<file path="config.mk">
export PLATFORM = ihp-sg13g2
export DESIGN_NAME = imm_raster_feeder
export DESIGN_NICKNAME = d
export VERILOG_FILES = /design/src/rtl/imm_raster_feeder.sv
export SDC_FILE = /design/constraint.sdc
export NUM_CORES = 1
export LEC_CHECK = 0
export BUFFER_PORTS_ARGS = -buffer_cell sg13g2_buf_2
export CORE_ASPECT_RATIO = 0.7
export CORE_UTILIZATION = 52
export CTS_CLUSTER_DIAMETER = 120
export DETAILED_ROUTE_END_ITERATION = 8
export PLACE_DENSITY = 0.78
export RECOVER_POWER = 50
export SLEW_MARGIN = 15
export SYNTH_ARGS = -nofsm -noshare
export SYNTH_HDL_FRONTEND = slang
export SYNTH_SLANG_ARGS = --single-unit
</file>
<file path="constraint.sdc">
create_clock -name clk -period 1.4 [get_ports clk]
set_clock_uncertainty 0.1 [all_clocks]
set_input_delay 0.07 -clock clk [delete_from_list [all_inputs] [get_ports clk]]
set_output_delay 0.07 -clock clk [all_outputs]
set_load 0.02 [all_outputs]
</file>
<file path="src/rtl/imm_raster_feeder.sv">
`timescale 1ns/1ps
// ---------------------------------------------------------------------------
// imm_raster_feeder
//
// Front end of the image masking pipeline. A start pulse launches a raster
// scan (row-major, column fastest) of the image held in a synchronous BRAM.
// Every pixel is handed to the masking stage together with its row, column
// and the mask offsets latched when that frame was started.
//
// Ports
//   clk, rst_n            clock (rising edge), async active-low reset
//   start                 one-cycle frame request (ignored while busy)
//   stall                 downstream hold; 1 freezes every output register
//   mask_*_offset_in      mask offsets, sampled on an accepted start
//   rd_en, rd_addr        BRAM read request (registered)
//   rd_data               BRAM data, valid the cycle after the rd_en edge
//   pixel_valid           qualifies image_pixel / pixel_row / pixel_col
//   image_pixel           pixel colour
//   pixel_row, pixel_col  raster position of image_pixel
//   mask_*_offset         frame-latched mask offsets
//   frame_first/last      flags on pixel (0,0) and on the final pixel
//   busy                  accepted start .. done
//   done                  one-cycle pulse after the final pixel is accepted
//
// Handshake: a pixel is transferred on every rising edge where pixel_valid=1
// and stall=0. While stall=1 all outputs hold, including pixel_valid, so the
// same pixel is re-presented until an edge with stall=0.
//
// Pipeline: issue (rd_en/rd_addr + s1 tags) -> data stage (rd_data + d tags)
// -> output registers. When stall rises, the pixel sitting on rd_data is
// parked in a one-entry skid register; the read already in flight lands on
// rd_data and stays there because rd_en is held low for the rest of the stall
// (the BRAM read port is enable-gated and keeps its output while rd_en=0).
// On release the skid entry goes out first, then the held rd_data word.
// ---------------------------------------------------------------------------
module imm_raster_feeder #(
  parameter int IMG_ROWS = 240,
  parameter int IMG_COLS = 320,
  parameter int ADDR_W   = 17
) (
  input  logic              clk,
  input  logic              rst_n,
  input  logic              start,
  input  logic              stall,
  input  logic [7:0]        mask_row_offset_in,
  input  logic [8:0]        mask_col_offset_in,
  output logic              rd_en,
  output logic [ADDR_W-1:0] rd_addr,
  input  logic [11:0]       rd_data,
  output logic              pixel_valid,
  output logic [11:0]       image_pixel,
  output logic [7:0]        pixel_row,
  output logic [8:0]        pixel_col,
  output logic [7:0]        mask_row_offset,
  output logic [8:0]        mask_col_offset,
  output logic              frame_first,
  output logic              frame_last,
  output logic              busy,
  output logic              done
);

  localparam logic [7:0] LAST_ROW = 8'(IMG_ROWS - 1);
  localparam logic [8:0] LAST_COL = 9'(IMG_COLS - 1);

  typedef enum logic [1:0] {
    IDLE  = 2'd0,
    SCAN  = 2'd1,
    DRAIN = 2'd2
  } state_t;

  state_t state;
  state_t state_nxt;

  // Scan counters: position of the next read to issue.
  logic [7:0]        row_cnt;
  logic [8:0]        col_cnt;
  logic [ADDR_W-1:0] addr_cnt;

  // Position used by this cycle's issue; an accepted start issues (0,0)
  // directly, whatever the counters were left at by the previous frame.
  logic [7:0]        cur_row;
  logic [8:0]        cur_col;
  logic [ADDR_W-1:0] cur_addr;
  logic              cur_last;

  logic start_acc;
  logic issue;
  logic last_accept;

  // Tags for the read issued on the last edge (valid while rd_en=1).
  logic [7:0] s1_row;
  logic [8:0] s1_col;
  logic       s1_first;
  logic       s1_last;

  // Tags for the word currently on rd_data, not yet passed on.
  logic       d_valid;
  logic [7:0] d_row;
  logic [8:0] d_col;
  logic       d_first;
  logic       d_last;
  logic       d_take;
  logic       d_park;

  // One-entry skid register.
  logic        skid_valid;
  logic [11:0] skid_data;
  logic [7:0]  skid_row;
  logic [8:0]  skid_col;
  logic        skid_first;
  logic        skid_last;

  // -------------------------------------------------------------------------
  // Control decode
  // -------------------------------------------------------------------------
  always_comb begin
    start_acc   = (state == IDLE) && start;
    issue       = ((state == SCAN) || start_acc) && !stall;
    cur_row     = (state == IDLE) ? 8'd0 : row_cnt;
    cur_col     = (state == IDLE) ? 9'd0 : col_cnt;
    cur_addr    = (state == IDLE) ? '0 : addr_cnt;
    cur_last    = (cur_row == LAST_ROW) && (cur_col == LAST_COL);
    last_accept = pixel_valid && frame_last && !stall;
    // Data-stage word leaves either to the output or into the skid.
    d_take      = d_valid && !stall && !skid_valid;
    d_park      = d_valid && stall && !skid_valid;
  end

  // -------------------------------------------------------------------------
  // FSM
  // -------------------------------------------------------------------------
  always_ff @(posedge clk or negedge rst_n) begin
    if (!rst_n) begin
      state <= IDLE;
    end else begin
      state <= state_nxt;
    end
  end

  always_comb begin
    state_nxt = state;
    case (state)
      IDLE: begin
        // A one-pixel image issues its only read on the start edge.
        if (start) state_nxt = (issue && cur_last) ? DRAIN : SCAN;
      end
      SCAN: begin
        if (issue && cur_last) state_nxt = DRAIN;
      end
      DRAIN: begin
        if (last_accept) state_nxt = IDLE;
      end
      default: state_nxt = IDLE;
    endcase
  end

  // -------------------------------------------------------------------------
  // Scan counters (addr is a running count, no row*cols product)
  // -------------------------------------------------------------------------
  always_ff @(posedge clk or negedge rst_n) begin
    if (!rst_n) begin
      row_cnt  <= 8'd0;
      col_cnt  <= 9'd0;
      addr_cnt <= '0;
    end else if (issue) begin
      addr_cnt <= cur_addr + 1'b1;
      if (cur_col == LAST_COL) begin
        col_cnt <= 9'd0;
        row_cnt <= cur_row + 8'd1;
      end else begin
        col_cnt <= cur_col + 9'd1;
        row_cnt <= cur_row;
      end
    end else if (start_acc) begin
      row_cnt  <= 8'd0;
      col_cnt  <= 9'd0;
      addr_cnt <= '0;
    end
  end

  // -------------------------------------------------------------------------
  // Frame control: offsets, busy, done
  // -------------------------------------------------------------------------
  always_ff @(posedge clk or negedge rst_n) begin
    if (!rst_n) begin
      mask_row_offset <= 8'd0;
      mask_col_offset <= 9'd0;
      busy            <= 1'b0;
      done            <= 1'b0;
    end else begin
      done <= (state == DRAIN) && last_accept;
      if (start_acc) begin
        mask_row_offset <= mask_row_offset_in;
        mask_col_offset <= mask_col_offset_in;
        busy            <= 1'b1;
      end else if ((state == DRAIN) && last_accept) begin
        busy <= 1'b0;
      end
    end
  end

  // -------------------------------------------------------------------------
  // Read issue stage
  // -------------------------------------------------------------------------
  always_ff @(posedge clk or negedge rst_n) begin
    if (!rst_n) begin
      rd_en    <= 1'b0;
      rd_addr  <= '0;
      s1_row   <= 8'd0;
      s1_col   <= 9'd0;
      s1_first <= 1'b0;
      s1_last  <= 1'b0;
    end else begin
      rd_en <= issue;
      if (issue) begin
        rd_addr  <= cur_addr;
        s1_row   <= cur_row;
        s1_col   <= cur_col;
        s1_first <= (cur_row == 8'd0) && (cur_col == 9'd0);
        s1_last  <= cur_last;
      end
    end
  end

  // -------------------------------------------------------------------------
  // Data stage: tags follow the BRAM, which loads whenever rd_en was high.
  // rd_en is never high while the skid is full, so a held word is never
  // overwritten before it has moved on.
  // -------------------------------------------------------------------------
  always_ff @(posedge clk or negedge rst_n) begin
    if (!rst_n) begin
      d_valid <= 1'b0;
      d_row   <= 8'd0;
      d_col   <= 9'd0;
      d_first <= 1'b0;
      d_last  <= 1'b0;
    end else if (rd_en) begin
      d_valid <= 1'b1;
      d_row   <= s1_row;
      d_col   <= s1_col;
      d_first <= s1_first;
      d_last  <= s1_last;
    end else if (d_take || d_park) begin
      d_valid <= 1'b0;
    end
  end

  // -------------------------------------------------------------------------
  // Skid register
  // -------------------------------------------------------------------------
  always_ff @(posedge clk or negedge rst_n) begin
    if (!rst_n) begin
      skid_valid <= 1'b0;
      skid_data  <= 12'd0;
      skid_row   <= 8'd0;
      skid_col   <= 9'd0;
      skid_first <= 1'b0;
      skid_last  <= 1'b0;
    end else if (d_park) begin
      skid_valid <= 1'b1;
      skid_data  <= rd_data;
      skid_row   <= d_row;
      skid_col   <= d_col;
      skid_first <= d_first;
      skid_last  <= d_last;
    end else if (!stall && skid_valid) begin
      skid_valid <= 1'b0;
    end
  end

  // -------------------------------------------------------------------------
  // Output registers: frozen under stall; skid entry has priority.
  // -------------------------------------------------------------------------
  always_ff @(posedge clk or negedge rst_n) begin
    if (!rst_n) begin
      pixel_valid <= 1'b0;
      image_pixel <= 12'd0;
      pixel_row   <= 8'd0;
      pixel_col   <= 9'd0;
      frame_first <= 1'b0;
      frame_last  <= 1'b0;
    end else if (!stall) begin
      if (skid_valid) begin
        pixel_valid <= 1'b1;
        image_pixel <= skid_data;
        pixel_row   <= skid_row;
        pixel_col   <= skid_col;
        frame_first <= skid_first;
        frame_last  <= skid_last;
      end else if (d_valid) begin
        pixel_valid <= 1'b1;
        image_pixel <= rd_data;
        pixel_row   <= d_row;
        pixel_col   <= d_col;
        frame_first <= d_first;
        frame_last  <= d_last;
      end else begin
        // Data fields keep their last values; only the qualifiers drop.
        pixel_valid <= 1'b0;
        frame_first <= 1'b0;
        frame_last  <= 1'b0;
      end
    end
  end

endmodule

</file>
==> summary.txt, run 1 <==
Synthesis
  – Seq cells post-synth: 176
  – Syn_nets: 759
  – Ys Warns: 1
  – Mapped Cells: 726
  – Sequential fraction of the synthesis area: 60.4%
  – Yosys cell types: 29
  – Ys flop type: dfrbpq_1
  – Syn avg cell area: 19.7 µm²
  – Synth Cell Area: 14300 µm²

Timing
  – Max Slew Vio Count: 0
  – Final worst slack: 0.0652 ns
  – Final TNS setup: 0 ns
  – Least-Margin Pin Slew: 0.273 ns
  – Slew margin rel.: 89.1%
  – Max-fanout violation count: 1
  – Fmax: 749 MHz
  – RSZ-0062 raised after global routing: yes
  – Fin crit share: 95.3%
  – Final Hold Fails: 0
  – Crit path time final: 1.33 ns
  – Final setup violation count: 0
  – WHS: 0.123 ns

Route
  – DRT Pass-1 Iters: 5
  – Final antenna-violating net count: 0
  – Final WL: 25700 µm
  – Wire per inst: 26.3 µm
  – Via density: 6.10
  – First DRT Iteration DRCs: 263
  – Total number of vias: 5960
  – Drt drc: 0

Global routing
  – Most Crowded Layer GR: Metal2
  – Metal4 Usage GRT: 0%
  – First-pass GRT wire length: 41000 µm
  – Metal3 Track Usage GR: 13.5%
  – Vias in the first global route: 6216
  – GR Overflow Total: 0
  – Grt Metal2 use: 21.1%
  – Total GRT Usage: 8.44%
  – Largest net degree at the start of global routing: 17
  – Initial antenna violation count: 0

Clock tree
  – CTS Buf Count: 49
  – Root Driver: buf_8
  – Worst skew pair latency: 0.37 ns
  – Htree depth: 5
  – TritonCTS clock tree: built
  – Clk pin slew, worst setup/hold paths: 0.03 ns
  – CTS Buffer Depth: 3
  – Clock sink count: 176
  – Setup bufs post-CTS: 0

Critical path
  – Worst setup EP type: flip-flop
  – CP required: 1.56 ns
  – Crit-path cells: or2_2, buf_8, nand3_1, buf_1, nor3_1, o21ai_1, a21o_1
  – Critical path data arrival time: 1.49 ns
  – CP max stage delay: 0.25 ns
  – CP Launch Type: flip-flop
  – CP Max Fanout: 8
  – Slowest-stage cell, CP: dfrbpq_1
  – CP Class: reg2reg

Die
  – Initial Util: 53.1%
  – Ports: 102
  – N_taps: 0
  – Die width: 233 µm
  – Die area: 40500 µm²
  – Core footprint: 26900 µm²
  – Row count: 36
  – Die H: 174 µm

Power and ir drop
  – Static leakage: 726 nW
  – VDD IR-drop max: 8.45 mV
  – PD cells: 834 nW/µm²

Finish
  – Fill cell count: 1240
  – Layout cell share with drive strength beyond 1: 15.4%
  – Area Overhead vs Synth: 22.5%
  – Multi-input gate area: 4810 µm²
  – Number of nets in the layout: 996
  – FF/Latch Area: 8620 µm²
  – Antenna diode count: 0
  – Final cell area excluding filler cells: 17500 µm²

Place
  – Dpl cell area: 15400 µm²
  – Detailed Place HPWL: 18400 µm
  – Dpl ws: 0.0831 ns
  – Placer Congestion: 0.486
  – I/O Buffers: 101

Job
  – Max_cap viols: 0

Run status
  – Outcome: finished, violations left
  – Failing checks: fanout limit

Worst hold path
  – Worst Hold Class: in2async
==> routing by layer <==
layer	routed length, µm	part of all wire, %	vias to the layer above
Metal3	11200	44	97
Metal4	418	1.6	0
Metal5	0	0	-
Metal2	14100	55	2714
Metal1	-	-	3149
==> cell families (layout without fill, tap and decap cells) <==
logic type      count (synthesis)  after routing  synth area share [%]
simple gates                  218            218                  13.3
compound gates                176            176                  11.7
mux                            67             67                  8.51
buf+inv                        89            340                  6.09
flops                         176            176                  60.4
==> layout by cell type, fill, tap and decap left out <==
cell	Yosys	routed
nor4_1	9	9
buf_1	33	123
and3_1	4	4
nor3_1	7	5
buf_16	1	16
nand3_1	21	21
nor2b_1	35	35
inv_1	27	43
nand4_1	9	9
buf_2	11	87
or2_2	0	1
mux2_1	67	67
or3_1	1	1
or4_1	3	3
buf_8	10	36
a221oi_1	1	1
dfrbpq_1	176	175
buf_4	7	4
nand2b_1	3	3
a22oi_1	19	19
nand2_1	59	59
nor2_1	44	43
a21o_1	11	11
o21ai_1	65	65
nor3_2	0	2
nand3b_1	3	3
and4_2	0	1
and2_1	10	10
dfrbpq_2	0	1
a21oi_1	80	80
nor2_2	1	2
dlygate4sd3_1	0	31
or2_1	4	3
and4_1	5	4
==> synth_stat cells (all sizes together) (7+ instances only) <==
| library cell | instances | share of area [%] |
|---|---|---|
| dfrbpq | 176 | 60 |
| a21oi | 80 | 5.1 |
| mux2 | 67 | 8.5 |
| o21ai | 65 | 4.1 |
| buf | 62 | 5.1 |
| nand2 | 59 | 3.0 |
| nor2 | 45 | 2.3 |
| nor2b | 35 | 2.2 |
| inv | 27 | 1.0 |
| nand3 | 21 | 1.3 |
| a22oi | 19 | 1.4 |
| a21o | 11 | 0.98 |
| and2 | 10 | 0.64 |
| nand4 | 9 | 0.69 |
| nor4 | 9 | 0.69 |
| nor3 | 7 | 0.44 |
==> worst max-delay path, delay by kind of cell, from the launching register on <==
kind / cells / cell delay [ns]
buf+inv: 2 / 0.21
compound gates: 2 / 0.23
flops: 1 / 0.25
simple gates: 3 / 0.41
==> sequential cells by signal, indices dropped and copies added (netlist names), 12 cells and up <==
name and flops:
addr_cnt 17, rd_addr 17, image_pixel 12, skid_data 12
==> through the flow <==
step / std cells / power, mW / utilization [%]
5_1_grt: 977 / 15.1 / 65.0
3_3_place_gp: 881 / 9.53 / 57.3
2_1_floorplan: 726 / 9.02 / -
6_report: 977 / 14.6 / 65.0
3_5_place_dp: 881 / 9.58 / 57.3
4_1_cts: 977 / 14.7 / 65.1
==> what timing repair did <==
item,CTS,global route
gates resized for setup,0,7
setup endpoints to repair,0,17
hold endpoints to repair,47,0
hold buffers,31,0
==> where the power goes <==
group	total (mW)	switching (mW)	internal [mW]
logic	1.45	0.796	0.652
clock network	5.03	1.61	3.42
registers	8.10	0.303	7.80
==> layout make-up <==
type | instances | share of cell area, %
flip-flops and latches | 176 | 49.3
multi-input cells | 461 | 27.5
clock inverters | 16 | 0.498
repair buffers | 248 | 13.2
inverters | 27 | 0.840
clock buffers | 49 | 8.60
==> worst paths after layout <==
check | to | slack (ns) | cells past startpoint | from
max | addr_cnt[14]$_DFFE_PN0P_ | 0.07 | 7 | state[1]$_DFFE_PN0P_
min | d_first$_DFFE_PN0P_ | 0.12 | 2 | rst_n
max reg2reg | addr_cnt[14]$_DFFE_PN0P_ | 0.07 | 7 | state[1]$_DFFE_PN0P_
min reg2reg | s1_row[0]$_DFFE_PN0P_ | 0.18 | 2 | s1_row[0]$_DFFE_PN0P_
max in group asynchronous | state[0]$_DFFE_PN0P_ | 0.62 | 4 | rst_n
min in group clk | mask_col_offset[4]$_DFFE_PN0P_ | 0.16 | 3 | mask_col_offset_in[4]
Power figures use the tool's default switching activity.
==> run 2: changes to the inputs <==
--- a/config.mk
+++ b/config.mk
@@ -7,10 +7,11 @@
 export LEC_CHECK = 0
 export BUFFER_PORTS_ARGS = -buffer_cell sg13g2_buf_2
 export CORE_ASPECT_RATIO = 0.7
-export CORE_UTILIZATION = 52
+export CORE_UTILIZATION = 57
 export CTS_CLUSTER_DIAMETER = 120
 export DETAILED_ROUTE_END_ITERATION = 8
-export PLACE_DENSITY = 0.78
+export HOLD_SLACK_MARGIN = 0.15
+export PLACE_DENSITY = 0.81
 export RECOVER_POWER = 50
 export SLEW_MARGIN = 15
 export SYNTH_ARGS = -nofsm -noshare
==> constraint.sdc (replaced) <==
create_clock -name clk -period 1.53 [get_ports clk]
set_clock_uncertainty 0.1 [all_clocks]
set_input_delay 0.0765 -clock clk [delete_from_list [all_inputs] [get_ports clk]]
set_output_delay 0.0765 -clock clk [all_outputs]
set_load 0.02 [all_outputs]
==> summary.txt, run 2 (synthesis results as in run 1) <==
Run status
  – Outcome: finished, violations left
  – Failing checks: fanout limit

Global routing
  – Largest net degree at the start of global routing: 17
  – GR Overflow Total: 0
  – First-pass GRT wire length: 43700 µm
  – Vias in the first global route: 6412
  – Initial antenna violation count: 0
  – Total GRT Usage: 9.71%

Finish
  – Largest regs: addr_cnt: 17 flops, rd_addr: 17 flops
  – Most frequent cells in the layout: 176 x dfrbpq_1, 170 x buf_1, 80 x a21oi_1, 67 x mux2_1, 65 x o21ai_1
  – Layout cell share with drive strength beyond 1: 9.19%
  – Leading cell type in the layout, fill and taps excluded: dfrbpq_1
  – Number of nets in the layout: 998
  – Area Overhead vs Synth: 22.2%
  – Antenna diode count: 0
  – Non-Filler Instances: 979

Worst hold path
  – Worst hold path stage count: 3
  – Hold Startpoint: mask_col_offset_in[8]
  – Hold endpoint: mask_col_offset[8]$_DFFE_PN0P_
  – Worst Hold Class: in2reg

Power and ir drop
  – PD cells: 765 nW/µm²
  – Internal: 10.8 mW
  – Sw Ratio: 18.9%
  – Psw: 2.52 mW
  – Combinational group share of total power: 9.7%
  – Clock share of power: 34.5%
  – VDD IR-drop max: 8.70 mV
  – Part of the power in registers: 55.8%
  – Static leakage: 568 nW

Timing
  – Final setup violation count: 0
  – Slew margin rel.: 88.4%
  – Final Hold Fails: 0
  – Max Slew Vio Count: 0
  – Least-Margin Pin Slew: 0.292 ns
  – Fmax: 698 MHz
  – Crit path time final: 1.43 ns
  – Fin crit share: 93.6%
  – RSZ-0062 raised after global routing: no
  – Max-fanout violation count: 1
  – Final TNS setup: 0 ns

Job
  – Max_cap viols: 0

Route
  – Via density: 6.47
  – DRT Pass-1 Iters: 4
  – Wire per inst: 27.6 µm
  – Drt drc: 0
  – Final WL: 27000 µm
  – Final antenna-violating net count: 0
  – Total number of vias: 6339
  – First DRT Iteration DRCs: 364

Critical path
  – CP Class: reg2reg
  – Reg-to-Reg Start: col_cnt[2]$_DFFE_PN0P_
  – Critical path data arrival time: 1.57 ns
  – R2r endpoint: s1_last$_DFFE_PN0P_
  – Worst setup EP type: flip-flop
  – R2r worst-path depth: 6
  – CP Max Fanout: 6
  – CP Launch Type: flip-flop
  – Flop-to-flop setup slack: 0.1 ns
  – CP required: 1.66 ns

Die
  – Die width: 224 µm
  – Initial Util: 58.9%
  – Row count: 34
  – Die H: 167 µm
  – Ports: 102
  – Core footprint: 24200 µm²
  – N_taps: 0
  – Die area: 37500 µm²

Clock tree
  – CTS Buffer Depth: 3
  – Clock sink count: 176
  – Root Driver: buf_8
  – Clk pin slew, worst setup/hold paths: 0.03 ns
  – Worst skew pair latency: 0.37 ns
  – TritonCTS clock tree: built
  – Htree depth: 5
  – CTS Buf Count: 49

Place
  – Placer Congestion: 0.504
  – I/O Buffers: 101
  – DP Cell Count: 870
  – Detailed Place HPWL: 19400 µm
-- run 2: cell count changes in the layout (fill, tap and decap cells not counted), moves of 3 or more --
cell           before  now
buf_1             123  170
buf_4               4    1
dlygate4sd3_1      31   43
buf_2              87   35
-- run 2: per-stage QoR --
stage                     power [mW]  hold WS, ns  util, %  setup WS [ns]  instance area (µm²)
after CTS                       13.5        0.151     72.4         0.0524                17600
after detailed placement        8.77        0.155     63.1         0.0680                15300
final                           13.4        0.166     72.0         0.0975                17500
after global routing            13.8        0.150     72.0        0.00939                17500
after global placement          8.68        0.148     63.1          0.138                15300
after floorplan                 8.25       0.0554        -          0.106                14300
-- run 2: worst max path at each step --
stage	startpoint	end	slack (ns)
3_5_place_dp	state[0]$_DFFE_PN0P_	rd_addr[15]$_DFFE_PN0P_	0.07
4_1_cts	state[0]$_DFFE_PN0P_	rd_addr[15]$_DFFE_PN0P_	0.05
6_report	col_cnt[2]$_DFFE_PN0P_	s1_last$_DFFE_PN0P_	0.1
2_1_floorplan	col_cnt[0]$_DFFE_PN0P_	row_cnt[5]$_DFFE_PN0P_	0.11
5_1_grt	state[0]$_DFFE_PN0P_	rd_addr[15]$_DFFE_PN0P_	0.009
3_3_place_gp	col_cnt[2]$_DFFE_PN0P_	row_cnt[5]$_DFFE_PN0P_	0.14
-- run 2: final cells by class --
| cell class | instances | area [µm²] |
|---|---|---|
| clock buffer | 49 | 1500 |
| clock inverter | 16 | 87.1 |
| sequential | 176 | 8620 |
| multi-input combinational | 461 | 4800 |
| fill | 1001 | 6790 |
| timing repair buffer | 250 | 2290 |
| inverter | 27 | 147 |
-- run 2: worst max-delay path, stage by stage (launching register included) --
cell	delay, ns
dfrbpq_1	0.23
and4_1	0.26
and4_1	0.19
buf_1	0.13
and4_1	0.21
nand2_1	0.11
o21ai_1	0.07
-- run 2: per-layer routing --
metal / wire length [µm] / track usage [%] / up-vias / share of wire [%]
Metal1: - / - / 3161 / -
Metal2: 14700 / 25.8 / 2935 / 55
Metal3: 11000 / 14.1 / 243 / 41
Metal4: 1260 / 0.341 / 0 / 4.7
Metal5: 0 / 0 / - / 0
-- run 2: what timing repair did --
| item | CTS | global route |
|---|---|---|
| setup buffers | 0 | 1 |
| hold buffers | 41 | 2 |
| setup endpoints to repair | 0 | 10 |
| gates resized for setup | 0 | 3 |
| hold endpoints to repair | 110 | 2 |
-- run 2: power by group through the flow --
stage	sequential [mW]	clock, mW	combinational (mW)
after floorplan	7.57	0	0.677
after global placement	7.46	0	1.22
after detailed placement	7.50	0	1.27
after CTS	7.46	4.64	1.36
after global routing	7.52	4.85	1.43
final	7.45	4.61	1.29
==> run 3: changes to the inputs <==
--- a/config.mk
+++ b/config.mk
@@ -6,8 +6,10 @@
 export NUM_CORES = 1
 export LEC_CHECK = 0
 export BUFFER_PORTS_ARGS = -buffer_cell sg13g2_buf_2
+export CELL_PAD_IN_SITES_DETAIL_PLACEMENT = 2
+export CELL_PAD_IN_SITES_GLOBAL_PLACEMENT = 2
 export CORE_ASPECT_RATIO = 0.7
-export CORE_UTILIZATION = 57
+export CORE_UTILIZATION = 40
 export CTS_CLUSTER_DIAMETER = 120
 export DETAILED_ROUTE_END_ITERATION = 8
 export HOLD_SLACK_MARGIN = 0.15
==> summary.txt, run 3 (synthesis results as in run 1) <==
Run status
  – Outcome: finished, violations left
  – Failing checks: fanout limit

Finish
  – Leading cell type in the layout, fill and taps excluded: buf_1
  – Most frequent cells in the layout: 178 x buf_1, 175 x dfrbpq_1, 80 x a21oi_1, 67 x mux2_1, 65 x o21ai_1
  – Fill cell count: 2093
  – Area Overhead vs Synth: 23.7%
  – Antenna diode count: 0
  – Layout cell share with drive strength beyond 1: 9.82%
  – Largest regs: addr_cnt: 17 flops, rd_addr: 17 flops
  – Number of nets in the layout: 1017

Timing
  – Max-fanout violation count: 1
  – Max Slew Vio Count: 0
  – Final setup violation count: 0
  – Least-Margin Pin Slew: 0.318 ns
  – Fin crit share: 97.2%
  – WHS: 0.176 ns
  – Final Hold Fails: 0
  – Slew margin rel.: 87.3%
  – Fmax: 672 MHz
  – Crit path time final: 1.49 ns
  – Final worst slack: 0.0428 ns

Place
  – Placer Congestion: 0.504
  – I/O Buffers: 101
  – Dpl ws: 0.0189 ns
  – Detailed Place HPWL: 23400 µm

Die
  – Ports: 102
  – Die width: 261 µm
  – Die H: 193 µm
  – Initial Util: 40.9%
  – Die area: 50400 µm²
  – N_taps: 0
  – Core footprint: 34900 µm²
  – Row count: 41

Clock tree
  – Htree depth: 5
  – Worst skew pair latency: 0.37 ns
  – CTS Buffer Depth: 3
  – Clk pin slew, worst setup/hold paths: 0.03 ns
  – Root Driver: buf_8
  – CTS Buf Count: 49
  – TritonCTS clock tree: built
  – Clock sink count: 176

Critical path
  – Worst setup EP type: flip-flop
  – CP Launch Type: primary input
  – Flop-to-flop setup slack: 0.08 ns
  – CP Max Fanout: 8
  – CP Class: in2reg
  – Critical path data arrival time: 1.63 ns
  – CP required: 1.67 ns

Global routing
  – Initial antenna violation count: 0
  – First-pass GRT wire length: 52600 µm
  – Vias in the first global route: 7089
  – Grt Metal2 use: 23.7%
  – Total GRT Usage: 8.97%
  – Most Crowded Layer GR: Metal2
  – Metal4 Usage GRT: 0%
  – Largest net degree at the start of global routing: 17
  – GR Overflow Total: 0
  – Metal3 Track Usage GR: 13.4%

Route
  – Total number of vias: 6513
  – Via density: 6.53
  – Wire per inst: 35.0 µm
  – Final antenna-violating net count: 0
  – DRT Pass-1 Iters: 4
  – Final WL: 34900 µm
  – Drt drc: 0
  – First DRT Iteration DRCs: 295

Power and ir drop
  – PD cells: 767 nW/µm²
  – Design Power: 13.5 mW
  – Static leakage: 1190 nW
  – VDD IR-drop max: 6.12 mV

Job
  – Max_cap viols: 0

Worst hold path
  – Worst Hold Class: in2reg
run 3: cell count changes in the layout (fill, tap and decap cells not counted), sizes merged:
cell / delta
buf: +13
dlygate4sd3: +6
run 3: cell type report:
class | instances | area (µm²) | share of cell area (%)
clock buffer | 49 | 1500 | 8.52
clock inverter | 16 | 87.1 | 0.493
inverter | 27 | 147 | 0.832
multi-input combinational | 461 | 4810 | 27.2
sequential | 176 | 8620 | 48.8
timing repair buffer | 269 | 2490 | 14.1
run 3: per-layer routing:
metal / share of wire, % / wire length (µm)
Metal5: 0 / 0
Metal3: 41 / 14200
Metal2: 58 / 20100
Metal4: 1.7 / 578
run 3: worst paths after layout:
path,from,end,cells after the start
worst max-delay path,stall,pixel_row[4]$_DFFE_PN0P_,9
min in group asynchronous,rst_n,rd_addr[2]$_DFFE_PN0P_,3
worst min-delay path,rd_data[7],skid_data[7]$_DFFE_PN0P_,3
worst min register to register,s1_row[5]$_DFFE_PN0P_,s1_row[5]$_DFFE_PN0P_,2
worst max register to register,state[1]$_DFFE_PN0P_,addr_cnt[11]$_DFFE_PN0P_,6
max in group asynchronous,rst_n,skid_data[10]$_DFFE_PN0P_,5
run 3: worst max-delay path, cell delays in order:
cell and delay [ns]:
dlygate4sd3_1 0.36, buf_2 0.11, buf_2 0.14, buf_1 0.11, nor2_1 0.22, buf_1 0.22
buf_1 0.21, nor2_1 0.09, a21oi_1 0.10
run 3: metrics by stage:
step	std cells	TNS, ns	utilization [%]	area (µm²)
final	998	0	50.6	17700
after CTS	996	0	50.9	17800
after detailed placement	883	0	44.1	15400
after global routing	998	-0.0144	50.6	17700
after floorplan	726	0	-	14300
after global placement	883	0	44.1	15400
run 3: timing repair:
item / 4_1_cts / 5_1_grt
hold buffers: 48 / 1
pin swaps: 0 / 1
resized for setup: 1 / 6
setup buffers: 0 / 1
endpoints found under the hold margin: 78 / 1
setup endpoints to repair: 1 / 22
run 3: report_power, final:
part | internal (mW) | switching, mW
Sequential | 7.14 | 0.325
Clock | 3.13 | 1.58
Combinational | 0.573 | 0.794
